## src/rtl/pulse_count_arbiter.sv

```systemverilog
// Round-robin arbiter handing one shared pulse counter to four requesters.
// A job ends with done after TARGET owner pulses, or with abort on request drop or idle timeout.
module pulse_count_arbiter #(
    parameter int TARGET  = 4,
    parameter int TIMEOUT = 16
) (
    input  logic       clk,
    input  logic       rst,
    input  logic [3:0] req,
    input  logic [3:0] pulse,
    output logic [3:0] grant,
    output logic       busy,
    output logic [2:0] count,
    output logic       done,
    output logic       abort,
    output logic [1:0] done_id
);

    typedef enum logic [1:0] {
        IDLE    = 2'd0,
        ACTIVE  = 2'd1,
        RELEASE = 2'd2
    } state_t;

    localparam logic [2:0] LAST_COUNT = 3'(TARGET - 1);
    localparam logic [7:0] LAST_TICK  = 8'(TIMEOUT - 1);

    state_t     state_reg, state_next;
    logic [1:0] owner_reg, owner_next;
    logic [1:0] ptr_reg, ptr_next;
    logic [1:0] done_id_reg, done_id_next;
    logic [2:0] count_reg, count_next;
    logic [7:0] timer_reg, timer_next;
    logic       done_reg, done_next;
    logic       abort_reg, abort_next;

    // Request vector viewed from ptr upward, so offset 0 has highest priority.
    logic [3:0] rot_req;
    logic [1:0] rot_idx [4];

    genvar gi;
    generate
        for (gi = 0; gi < 4; gi++) begin : g_rot
            assign rot_idx[gi] = ptr_reg + 2'(gi);
            assign rot_req[gi] = req[rot_idx[gi]];
        end
    endgenerate

    logic       pick_valid;
    logic [1:0] pick_idx;

    always_comb begin
        pick_valid = |rot_req;
        pick_idx   = ptr_reg;
        for (int i = 3; i >= 0; i--) begin
            if (rot_req[i]) begin
                pick_idx = rot_idx[i];
            end
        end
    end

    logic owner_pulse;
    logic owner_req;

    assign owner_pulse = pulse[owner_reg];
    assign owner_req   = req[owner_reg];

    always_comb begin
        state_next   = state_reg;
        owner_next   = owner_reg;
        ptr_next     = ptr_reg;
        done_id_next = done_id_reg;
        count_next   = count_reg;
        timer_next   = timer_reg;
        done_next    = 1'b0;
        abort_next   = 1'b0;

        case (state_reg)
            IDLE: begin
                count_next = 3'd0;
                timer_next = 8'd0;
                if (pick_valid) begin
                    state_next = ACTIVE;
                    owner_next = pick_idx;
                end
            end

            ACTIVE: begin
                // Completion outranks a simultaneous request drop.
                if (owner_pulse && (count_reg == LAST_COUNT)) begin
                    state_next   = RELEASE;
                    done_next    = 1'b1;
                    done_id_next = owner_reg;
                    count_next   = 3'd0;
                    timer_next   = 8'd0;
                end else if (!owner_req) begin
                    state_next   = RELEASE;
                    abort_next   = 1'b1;
                    done_id_next = owner_reg;
                    count_next   = 3'd0;
                    timer_next   = 8'd0;
                end else if (owner_pulse) begin
                    count_next = count_reg + 3'd1;
                    timer_next = 8'd0;
                end else if (timer_reg == LAST_TICK) begin
                    state_next   = RELEASE;
                    abort_next   = 1'b1;
                    done_id_next = owner_reg;
                    count_next   = 3'd0;
                    timer_next   = 8'd0;
                end else begin
                    timer_next = timer_reg + 8'd1;
                end
            end

            RELEASE: begin
                ptr_next   = owner_reg + 2'd1;
                count_next = 3'd0;
                timer_next = 8'd0;
                state_next = IDLE;
            end

            default: begin
                state_next = IDLE;
                count_next = 3'd0;
                timer_next = 8'd0;
            end
        endcase
    end

    always_ff @(posedge clk or negedge rst) begin
        if (!rst) begin
            state_reg   <= IDLE;
            owner_reg   <= 2'd0;
            ptr_reg     <= 2'd0;
            done_id_reg <= 2'd0;
            count_reg   <= 3'd0;
            timer_reg   <= 8'd0;
            done_reg    <= 1'b0;
            abort_reg   <= 1'b0;
        end else begin
            state_reg   <= state_next;
            owner_reg   <= owner_next;
            ptr_reg     <= ptr_next;
            done_id_reg <= done_id_next;
            count_reg   <= count_next;
            timer_reg   <= timer_next;
            done_reg    <= done_next;
            abort_reg   <= abort_next;
        end
    end

    generate
        for (gi = 0; gi < 4; gi++) begin : g_grant
            assign grant[gi] = (state_reg == ACTIVE) && (owner_reg == 2'(gi));
        end
    endgenerate

    assign busy    = (state_reg == ACTIVE);
    assign count   = count_reg;
    assign done    = done_reg;
    assign abort   = abort_reg;
    assign done_id = done_id_reg;

endmodule

```

## config.mk

```make
export PLATFORM = ihp-sg13g2
export DESIGN_NAME = pulse_count_arbiter
export DESIGN_NICKNAME = d
export VERILOG_FILES = /design/src/rtl/pulse_count_arbiter.sv
export SDC_FILE = /design/constraint.sdc
export NUM_CORES = 1
export LEC_CHECK = 0
export CELL_PAD_IN_SITES_DETAIL_PLACEMENT = 0
export CELL_PAD_IN_SITES_GLOBAL_PLACEMENT = 2
export CORE_ASPECT_RATIO = 0.6
export CORE_MARGIN = 20
export CORE_UTILIZATION = 30
export CTS_BUF_LIST = sg13g2_buf_8
export DETAILED_ROUTE_END_ITERATION = 6
export DONT_BUFFER_PORTS = 1
export GPL_ROUTABILITY_DRIVEN = 1
export PLACE_DENSITY = 0.62
export SLEW_MARGIN = 10
export SYNTH_ARGS = -nofsm -noshare
export SYNTH_HDL_FRONTEND = slang
export SYNTH_SLANG_ARGS = --single-unit
```

## constraint.sdc

```tcl
create_clock -name clk -period 1.2 [get_ports clk]
set_input_delay 0.06 -clock clk [delete_from_list [all_inputs] [get_ports clk]]
set_output_delay 0.06 -clock clk [all_outputs]
set_load 0.01 [all_outputs]
```

After elaboration in Yosys (flattened, before gate mapping)
Cells that the tools add are included.
W data, S select, Z words.
{"block": "classes", "add_sub_neg": 6, "order_cmp": 5, "eq_ne": 13, "n_mux": 43, "reduce_logical": 11}
{"operator": "$mux W8", "count": 5}
{"operator": "$mux W2", "count": 13}
{"operator": "$lt A2 B3 Y1 const B", "count": 5}
{"operator": "$mux W3", "count": 5}
{"operator": "$mux W1", "count": 13}
{"operator": "$bmux W1 S2", "count": 6}
{"operator": "$add A8 B1 Y8 const B", "count": 1}
{"operator": "$eq A8 B4 Y1 const B", "count": 1}
{"operator": "$eq A2 B2 Y1 const B", "count": 3}
{"operator": "$reduce_and A3 Y1", "count": 2}
{"operator": "$logic_and A1 B1 Y1", "count": 5}
{"operator": "$ne A5 B3 Y1 const B", "count": 1}
{"operator": "$add A2 B1 Y2 const B", "count": 2}
{"operator": "$add A2 B2 Y2 const B", "count": 2}
{"operator": "$eq A2 B1 Y1 const B", "count": 2}
{"operator": "$logic_not A2 Y1", "count": 2}
{"operator": "$ne A4 B2 Y1 const B", "count": 1}
{"operator": "$ne A4 B3 Y1 const B", "count": 1}
{"operator": "$pmux W2 S2", "count": 1}
{"operator": "$reduce_or A4 Y1", "count": 1}
{"operator": "$add A3 B1 Y3 const B", "count": 1}
{"operator": "$eq A3 B2 Y1 const B", "count": 1}
{"operator": "$ne A3 B1 Y1 const B", "count": 1}
{"operator": "$ne A3 B2 Y1 const B", "count": 1}
{"operator": "2 further kinds", "count": 2}
{"block": "totals", "regBits": 21, "inputBits": 10, "output_inout_bits": 12, "word_cells": 86}

Longest topological paths before layout
Gate-level depths: netlist of run 1.
{"block": "logic_depth", "word_depth": 7, "depth_mapped": 6, "mapped_depth_nobuf": 5}

Worst setup path after synthesis of run 1
Ideal clock, no wire load.
{"block": "synth_path", "path_kind": "reg-to-reg", "start": "register owner_reg[0]", "end": "register done_id_reg[0], in the netlist done_id[0]", "setup_ns": 0.122, "t_arrival_ns": 1.000, "required_ns": 1.078, "path_slack_ns": 0.078, "path_stages_with_launch": 6, "path_buffers": 1, "period_less_slack_ns": 1.122, "cell_sequence": "dfrbpq_1 buf_16 mux4_1 and4_2 nor3_2 mux2_1"}
{"block": "synth_between", "elab_chain_cells": 5, "elab_cells_between_ends": 12, "cone_classes": "2 x eq/ne; 8 x mux; 2 x reduce/logical"}
{"element": "start: declaration", "line_no": "29", "rtl": "logic [1:0] owner_reg, owner_next;"}
{"element": "start signal: assignment", "line_no": "143", "rtl": "owner_reg <= owner_next;"}
{"element": "$bmux W1 S2", "line_no": "65", "rtl": "assign owner_pulse = pulse[owner_reg];"}
{"element": "$mux W1 (not written as such)", "line_no": "65"}
{"element": "$logic_and A1 B1 Y1", "line_no": "90", "rtl": "if (owner_pulse && (count_reg == LAST_COUNT)) begin"}
{"element": "$ne A3 B1 Y1 (no source line) / $ne A3 B2 Y1 (equally long branches)"}
{"element": "$reduce_and A3 Y1 (no source line)"}
{"element": "end signal: assignment", "line_no": "145", "rtl": "done_id_reg <= done_id_next;"}
{"element": "end: declaration", "line_no": "31", "rtl": "logic [1:0] done_id_reg, done_id_next;"}
Several ways; a longest one is shown, not always the timed one. The select of a mux whose other input is x is not followed.
A chain may end at the register's enable or synchronous reset.

Final worst setup path of run 1
{"block": "layout_path", "start": "register owner_reg[0]", "end": "register done_id_reg[1], in the netlist done_id[1]"}
The elaborated chain is that of the path after synthesis.

==> summary.txt, run 1 <==
Synth area leader = dfrbpq_1
Area growth syn-to-layout = 3.82%
Max Freq = 894 MHz
CTS resizes = 0
Final Hold Viols = 0
Clock Skew = 0.00285 ns
DRT antenna net count = 0
crit share post-route = 93.2%
pin count of the biggest net entering global routing = 22
initial antenna violation count = 0
Post-Route WL = 3900 um
Routed wire per std cell = 32.2 um
Post-CTS Setup Bufs = 0
vias in the first global route = 902
Leakage = 278 nW
Post-synth top cells = dfrbpq_1, nor2_1, nand2b_1
TritonCTS clock tree = done
Largest register FFs = 8
IO Pins = 22
Worst Setup End Kind = flip-flop
DR vias/cell = 6.62
Power Density = 1120 nW/um^2
sequential fraction of the synthesis area = 49.3%
Synth area leaders = dfrbpq_1, nor2_1, xor2_1, nand2b_1, mux4_1
DP HPWL = 2970 um
die height = 105 um
grt ovf = 0
Setup-failing EPs final = 0
# hold bufs at CTS = 0
share of cells above drive strength 1 = 10.7%
row cnt = 16
CTS H-tree depth = 2
Mapped Nets = 122
CTS sink cnt = 21
outcome = finished clean
worst-path fanout max = 4
Finished Cell Area = 2170 sq um
Worst EP required = 1.22 ns
clock tree root buffer cell = buf_8
max-fanout violation count = 0
Taps Inserted = 0
gr usage total = 3.68%
Filler cells = 427
predominant post-synthesis flop cell = dfrbpq_1
Max-Slew Margin vs Limit = 87.7%
worst skew pair latency = 0.14 ns
# DRC = 0
chip width = 148 um
top cell type's share of synthesized area = 49.3%
RSZ-0062 raised after global routing = false
ant diodes = 0
dpl cell area = 2030 sq um
clock buffer depth = 2
Tightest Pin Transition = 0.308 ns
Max-Cap Viols = 0
Worst VDD drop = 16.0 mV
Final #Nets = 130
Avg Cell Area, Syn = 18.6 sq um
port bufs = 0
HP Class = in2async
CTS buffer count = 5
critical path arrival = 1.14 ns
drt pass-1 iters = 3
max-slew violations = 0
Worst R2R Setup Slack = 0.08 ns
mapped cell area = 2090 sq um
Reg clk slew, reported paths = 0.03 ns
Min Clock Period, post-route = 1.12 ns
#FFs+latches synth = 21
vias = 801
core region area = 6500 sq um
Synth Instances = 112
setup_tns = 0 ns
count leader, synth = dfrbpq_1
startpoint type of the worst setup path = flip-flop
die area = 15500 sq um
starting density of the core = 32.1%
Netlist cell types = 34
global-route wire length before repair = 6080 um
critical path type = reg2reg
First DRT Iteration DRCs = 11
GPL Wtd Cong = 0.504
Synth warnings = 1
[placed cells by master, fill, tap and decap left out, drive strengths merged, types with 3 or more instances in the layout]
master / netlist / routed
mux2: 4 / 4
buf: 3 / 9
nor3: 4 / 4
inv: 7 / 10
a21o: 4 / 4
xor2: 6 / 6
dfrbpq: 21 / 21
nand2b: 10 / 10
o21ai: 5 / 5
nand2: 4 / 4
nand3: 3 / 3
a21oi: 6 / 6
nor2: 12 / 12
or2: 3 / 3
[stage by stage]
stage	hold slack, ns	utilization (%)	power, mW	setup slack [ns]	std cells
2_1_floorplan	0.157	-	1.89	0.0781	112
3_3_place_gp	0.175	31.3	1.94	0.125	113
5_1_grt	0.0208	33.3	2.56	0.0198	121
3_5_place_dp	0.174	31.3	1.95	0.0940	113
6_report	0.0174	33.3	2.43	0.0820	121
4_1_cts	0.0238	33.3	2.46	0.0709	121
[final cells by class]
cell class	instances	area, sq um	share of cell area, %
Clock buffer	5	118	5.44
Inverter	7	39.9	1.84
Timing Repair Buffer	4	29.0	1.34
Sequential cell	21	1030	47.4
Clock inverter	3	16.3	0.753
Multi-Input combinational cell	81	936	43.2
[power by group]
group          internal (mW)  switching, mW  total, mW
registers               1.20          0.124       1.32
clock network          0.315          0.188      0.502
logic                  0.302          0.308      0.609
total                   1.81          0.619       2.43
[worst max-delay path: stages, from the launching register on]
cell and delay, ns:
dfrbpq_1 0.22, mux4_1 0.29, buf_1 0.12, nor4_2 0.15, nor3_2 0.09, mux2_1 0.14
[routing by layer]
metal,global-route usage [%],up-vias,wire length (um)
Metal4,0,0,0
Metal1,-,423,-
Metal5,0,-,0
Metal3,7.43,0,2120
Metal2,7.19,378,1780
[final timing paths]
check	startpoint	end	cells past startpoint
min reg2reg	timer_reg[0]$_DFF_PN0_	timer_reg[0]$_DFF_PN0_	1
max	owner_reg[0]$_DFFE_PN0P_	done_id[1]$_DFFE_PN0P_	5
min in group clk	req[1]	owner_reg[1]$_DFFE_PN0P_	3
max in group asynchronous	rst	done_id[1]$_DFFE_PN0P_	0
min	rst	count[0]$_DFFE_PN0P_	0
max reg2reg	owner_reg[0]$_DFFE_PN0P_	done_id[1]$_DFFE_PN0P_	5
[cell families after synthesis]
group	Yosys count	synth area share, %
buffers and inverters	10	5.91
multiplexers	6	7.30
XOR/XNOR	8	5.56
AND/OR/NAND/NOR	50	23.4
AO/OA/AOI/OAI	17	8.60
flip-flops	21	49.3
(Power assumes the default switching activity.)
==> run 2, diff against run 1 <==
--- a/config.mk
+++ b/config.mk
@@ -14,7 +14,7 @@
 export DETAILED_ROUTE_END_ITERATION = 6
 export DONT_BUFFER_PORTS = 1
 export GPL_ROUTABILITY_DRIVEN = 1
-export PLACE_DENSITY = 0.62
+export PLACE_DENSITY = 0.72
 export SLEW_MARGIN = 10
 export SYNTH_ARGS = -nofsm -noshare
 export SYNTH_HDL_FRONTEND = slang
==> run 2 against run 1 <==
Effect of this change: maximum frequency shrank 1.2%; critical path depth is the same; die area is the same; non-clock buffer count is the same; register-to-register slack is essentially flat; wire length shrank 8.6%; largest cell class unchanged.
==> summary.txt, run 2 (synthesized netlist as in run 1, its figures left out) <==
global-route wire length before repair = 5410 um
chip width = 148 um
vias = 777
clock tree root buffer cell = buf_8
drt pass-1 iters = 4
Flop pwr share = 55.2%
Area growth syn-to-layout = 3.91%
Worst R2R Setup Slack = 0.07 ns
Worst VDD drop = 5.24 mV
Leakage = 279 nW
setup_tns = 0 ns
multi-input logic area = 936 sq um
Internal = 1.82 mW
Final #Nets = 130
core region area = 6500 sq um
HP Class = in2async
grt ovf = 0
dpl cell area = 2020 sq um
vias in the first global route = 823
# hold bufs at CTS = 0
Bufs and invs on worst path = 1
Filler cells = 428
CP max stage cell = dfrbpq_1
Worst Setup End Kind = flip-flop
TritonCTS clock tree = done
# DRC = 0
Finished Cell Area = 2170 sq um
pin count of the biggest net entering global routing = 22
outcome = finished clean
initial antenna violation count = 0
final core occ = 33.4%
starting density of the core = 32.1%
Global Route Metal4 Usage = 0%
ant diodes = 0
Top Family by Delay on Critical Path = multiplexers
max-slew violations = 0
global route hottest layer = Metal2
Max-Slew Margin vs Limit = 89.2%
port bufs = 0
max-fanout violation count = 0
Routed wire per std cell = 29.4 um
critical path type = reg2reg
Post-Route WL = 3560 um
CTS buffer count = 5
clock buffer depth = 2
critical path arrival = 1.15 ns
CP max stage delay = 0.29 ns
Clock Skew = 0.00260 ns
First DRT Iteration DRCs = 31
die height = 105 um
DP HPWL = 2780 um
Clk pwr share = 20.2%
Logic pwr share = 24.5%
Reg clk slew, reported paths = 0.03 ns
crit share post-route = 94.3%
GRT Metal2 Usage = 6.82%
startpoint type of the worst setup path = flip-flop
Setup-failing EPs final = 0
worst skew pair latency = 0.14 ns
share of cells above drive strength 1 = 11.6%
Final Hold Viols = 0
gr usage total = 3.31%
Sw Share = 25.1%
DRT antenna net count = 0
R2R depth = 5
Max-Cap Viols = 0
most common cell after layout, fill and taps aside = dfrbpq_1
GPL Wtd Cong = 0.505
Worst EP required = 1.22 ns
P_sw = 0.609 mW
Tightest Pin Transition = 0.271 ns
FF-to-FF End = done_id[0]$_DFFE_PN0P_
IO Pins = 22
Largest register FFs = 8
RSZ-0062 raised after global routing = false
reg2reg start = owner_reg[1]$_DFFE_PN0P_
Taps Inserted = 0
row cnt = 16
commonest cells after routing, fill and taps aside = dfrbpq_1, nor2_1, nand2b_1, inv_1
CTS sink cnt = 21
DR vias/cell = 6.42
Max Freq = 883 MHz
crit-path cells = mux4_1 -> buf_1 -> nor4_2 -> nor3_2 -> mux2_1
global-route Metal3 utilization = 6.42%
Min Clock Period, post-route = 1.13 ns
register area = 1030 sq um
Power Density = 1120 nW/um^2
worst-path fanout max = 7
CTS H-tree depth = 2
die area = 15500 sq um
## run 2: cell types whose count changed in the layout (fill, tap and decap cells not counted)
cell and change:
dfrbpq_1 -1, dfrbpq_2 +1
## run 2: power by group through the flow
stage          Sequential, mW  Clock [mW]  Combinational, mW
4_1_cts                  1.34       0.497              0.584
5_1_grt                  1.36       0.527              0.648
3_5_place_dp             1.35           0              0.578
6_report                 1.34       0.491              0.595
2_1_floorplan            1.29           0              0.600
3_3_place_gp             1.35           0              0.581
## run 2: worst max-delay path by stage
stage | to | startpoint | slack, ns | cells after the start
2_1_floorplan | done_id[0]$_DFFE_PN0P_ | owner_reg[0]$_DFFE_PN0P_ | 0.08 | 5
5_1_grt | done_id[0]$_DFFE_PN0P_ | owner_reg[1]$_DFFE_PN0P_ | 0.01 | 5
3_5_place_dp | done_id[0]$_DFFE_PN0P_ | owner_reg[0]$_DFFE_PN0P_ | 0.05 | 4
3_3_place_gp | done_id[1]$_DFFE_PN0P_ | owner_reg[1]$_DFFE_PN0P_ | 0.09 | 4
4_1_cts | done_id[0]$_DFFE_PN0P_ | owner_reg[0]$_DFFE_PN0P_ | 0.03 | 4
6_report | done_id[0]$_DFFE_PN0P_ | owner_reg[1]$_DFFE_PN0P_ | 0.07 | 5
## run 2: timing repair
item / in CTS / in global routing
endpoints found under the setup margin: 0 / 3
resized for setup: 0 / 1
setup buffers: 0 / 2
## run 2: metrics by stage
| step | hold slack, ns | power [mW] | worst slack [ns] | instances |
|---|---|---|---|---|
| after floorplan | 0.157 | 1.89 | 0.0781 | 112 |
| after global placement | 0.175 | 1.93 | 0.0900 | 111 |
| after detailed placement | 0.169 | 1.93 | 0.0464 | 111 |
| after CTS | 0.0221 | 2.42 | 0.0343 | 119 |
| after global routing | 0.0281 | 2.54 | 0.0107 | 121 |
| final | 0.0181 | 2.43 | 0.0681 | 121 |
## run 2: area by class of cell
cell class                 instances  area share (%)
clock inverter                     3           0.753
inverter                           7            1.84
timing repair buffer               4            1.34
multi-input combinational         81            43.1
clock buffer                       5            5.43
sequential                        21            47.5
## run 2: per-layer routing
layer / vias up / wire (um) / share of wire (%)
Metal1: 421 / - / -
Metal2: 351 / 1620 / 45
Metal3: 5 / 1920 / 54
Metal4: 0 / 23 / 0.65
Metal5: - / 0 / 0
==> run 3, diff against run 2 <==
--- a/config.mk
+++ b/config.mk
@@ -15,6 +15,7 @@
 export DONT_BUFFER_PORTS = 1
 export GPL_ROUTABILITY_DRIVEN = 1
 export PLACE_DENSITY = 0.72
+export RECOVER_POWER = 100
 export SLEW_MARGIN = 10
 export SYNTH_ARGS = -nofsm -noshare
 export SYNTH_HDL_FRONTEND = slang
==> run 3 against run 2 <==
Effect of this change: count of clock-buffer cells in the layout unchanged; clock power about the same; cell count unchanged; via count unchanged; die area unchanged; clock skew about the same; highest routed layer unchanged; critical path depth unchanged; sequential cell count unchanged; sequential share of layout area up 0.080 points.
==> summary.txt, run 3 (synthesized netlist as in run 1, its figures left out) <==
Max-Cap Viols = 0
drt pass-1 iters = 4
chip width = 148 um
Placed Cells = 111
DRT antenna net count = 0
Top Family by Delay on Critical Path = multiplexers
Worst VDD drop = 5.24 mV
DR vias/cell = 6.42
final non-filler cell total = 121
gr usage total = 3.31%
CP max stage delay = 0.29 ns
Reg clk slew, reported paths = 0.03 ns
CTS sink cnt = 21
core region area = 6500 sq um
crit-path cells = mux4_1 -> buf_1 -> nor4_2 -> nor3_2 -> mux2_1
# DRC = 0
row cnt = 16
clock tree root buffer cell = buf_8
outcome = finished clean
worst skew pair latency = 0.14 ns
Worst EP required = 1.22 ns
Worst Setup End Kind = flip-flop
reg2reg start = owner_reg[1]$_DFFE_PN0P_
Bufs and invs on worst path = 1
port bufs = 0
most common cell after layout, fill and taps aside = dfrbpq_1
TritonCTS clock tree = done
share of cells above drive strength 1 = 10.7%
Leakage = 279 nW
First DRT Iteration DRCs = 31
max-slew violations = 0
Taps Inserted = 0
Tightest Pin Transition = 0.271 ns
die area = 15500 sq um
total power draw = 2.42 mW
critical path type = reg2reg
Power Density = 1120 nW/um^2
die height = 105 um
crit share post-route = 94.3%
starting density of the core = 32.1%
crit path from = owner_reg[1]$_DFFE_PN0P_
setup ws final = 0.0681 ns
vias = 777
CTS H-tree depth = 2
Setup-failing EPs final = 0
CTS buffer count = 5
Max-Slew Margin vs Limit = 89.2%
worst hold margin = 0.0181 ns
initial antenna violation count = 0
pre-CTS setup slack = 0.0464 ns
Max Freq = 883 MHz
Finished Cell Area = 2170 sq um
commonest cells after routing, fill and taps aside = dfrbpq_1, nor2_1, nand2b_1, inv_1
clock buffer depth = 2
HP Class = in2async
Min Clock Period, post-route = 1.13 ns
Metal4 Wirelength = 23 um
DP HPWL = 2780 um
routed wl Metal3 = 1920 um
max-fanout violation count = 0
Post-Route WL = 3560 um
startpoint type of the worst setup path = flip-flop
Routed wire per std cell = 29.4 um
Filler cells = 428
global-route wire length before repair = 5410 um
Final #Nets = 130
Area growth syn-to-layout = 3.74%
Clock Skew = 0.00260 ns
critical path arrival = 1.15 ns
RSZ-0062 raised after global routing = false
IO Pins = 22
Largest register FFs = 8
final core occ = 33.3%
dpl cell area = 2020 sq um
GPL Wtd Cong = 0.505
setup_tns = 0 ns
grt ovf = 0
worst-path fanout max = 7
pin count of the biggest net entering global routing = 22
Final Hold Viols = 0
Metal2 Wirelength = 1620 um
CP max stage cell = dfrbpq_1
vias in the first global route = 823
ant diodes = 0
run 3: changes by cell type in the layout (fill, tap and decap cells not counted):
cell     before  now
nor2b_1       1    2
nor2b_2       1    0
run 3: area by class of cell:
| cell class | count | area [sq um] | share of cell area, % |
|---|---|---|---|
| sequential | 21 | 1030 | 47.6 |
| multi-input combinational | 81 | 933 | 43.0 |
| clock buffer | 5 | 118 | 5.44 |
| inverter | 7 | 39.9 | 1.84 |
| timing repair buffer | 4 | 29.0 | 1.34 |
| clock inverter | 3 | 16.3 | 0.754 |
run 3: routing by layer:
layer | vias to the layer above | track usage, % | share of wire, %
Metal3 | 5 | 6.42 | 54
Metal2 | 351 | 6.82 | 45
Metal5 | - | 0 | 0
Metal1 | 421 | - | -
Metal4 | 0 | 0 | 0.65
run 3: report_power, final:
part	switching, mW	internal (mW)
Combinational	0.292	0.301
Sequential	0.140	1.20
Clock	0.176	0.314
run 3: worst paths after layout:
kind / endpoint / slack [ns] / cells after the start
min reg2reg: timer_reg[0]$_DFF_PN0_ / 0.33 / 1
max: done_id[0]$_DFFE_PN0P_ / 0.07 / 5
min in group clk: owner_reg[1]$_DFFE_PN0P_ / 0.12 / 3
max reg2reg: done_id[0]$_DFFE_PN0P_ / 0.07 / 5
min: count[2]$_DFFE_PN0P_ / 0.02 / 0
max in group asynchronous: ptr_reg[0]$_DFFE_PN0P_ / 1.16 / 0
run 3: repair_timing:
item | in CTS | in global routing
resized for setup | 0 | 1
setup buffers | 0 | 2
hold buffers | 0 | 0
endpoints found under the setup margin | 0 | 3
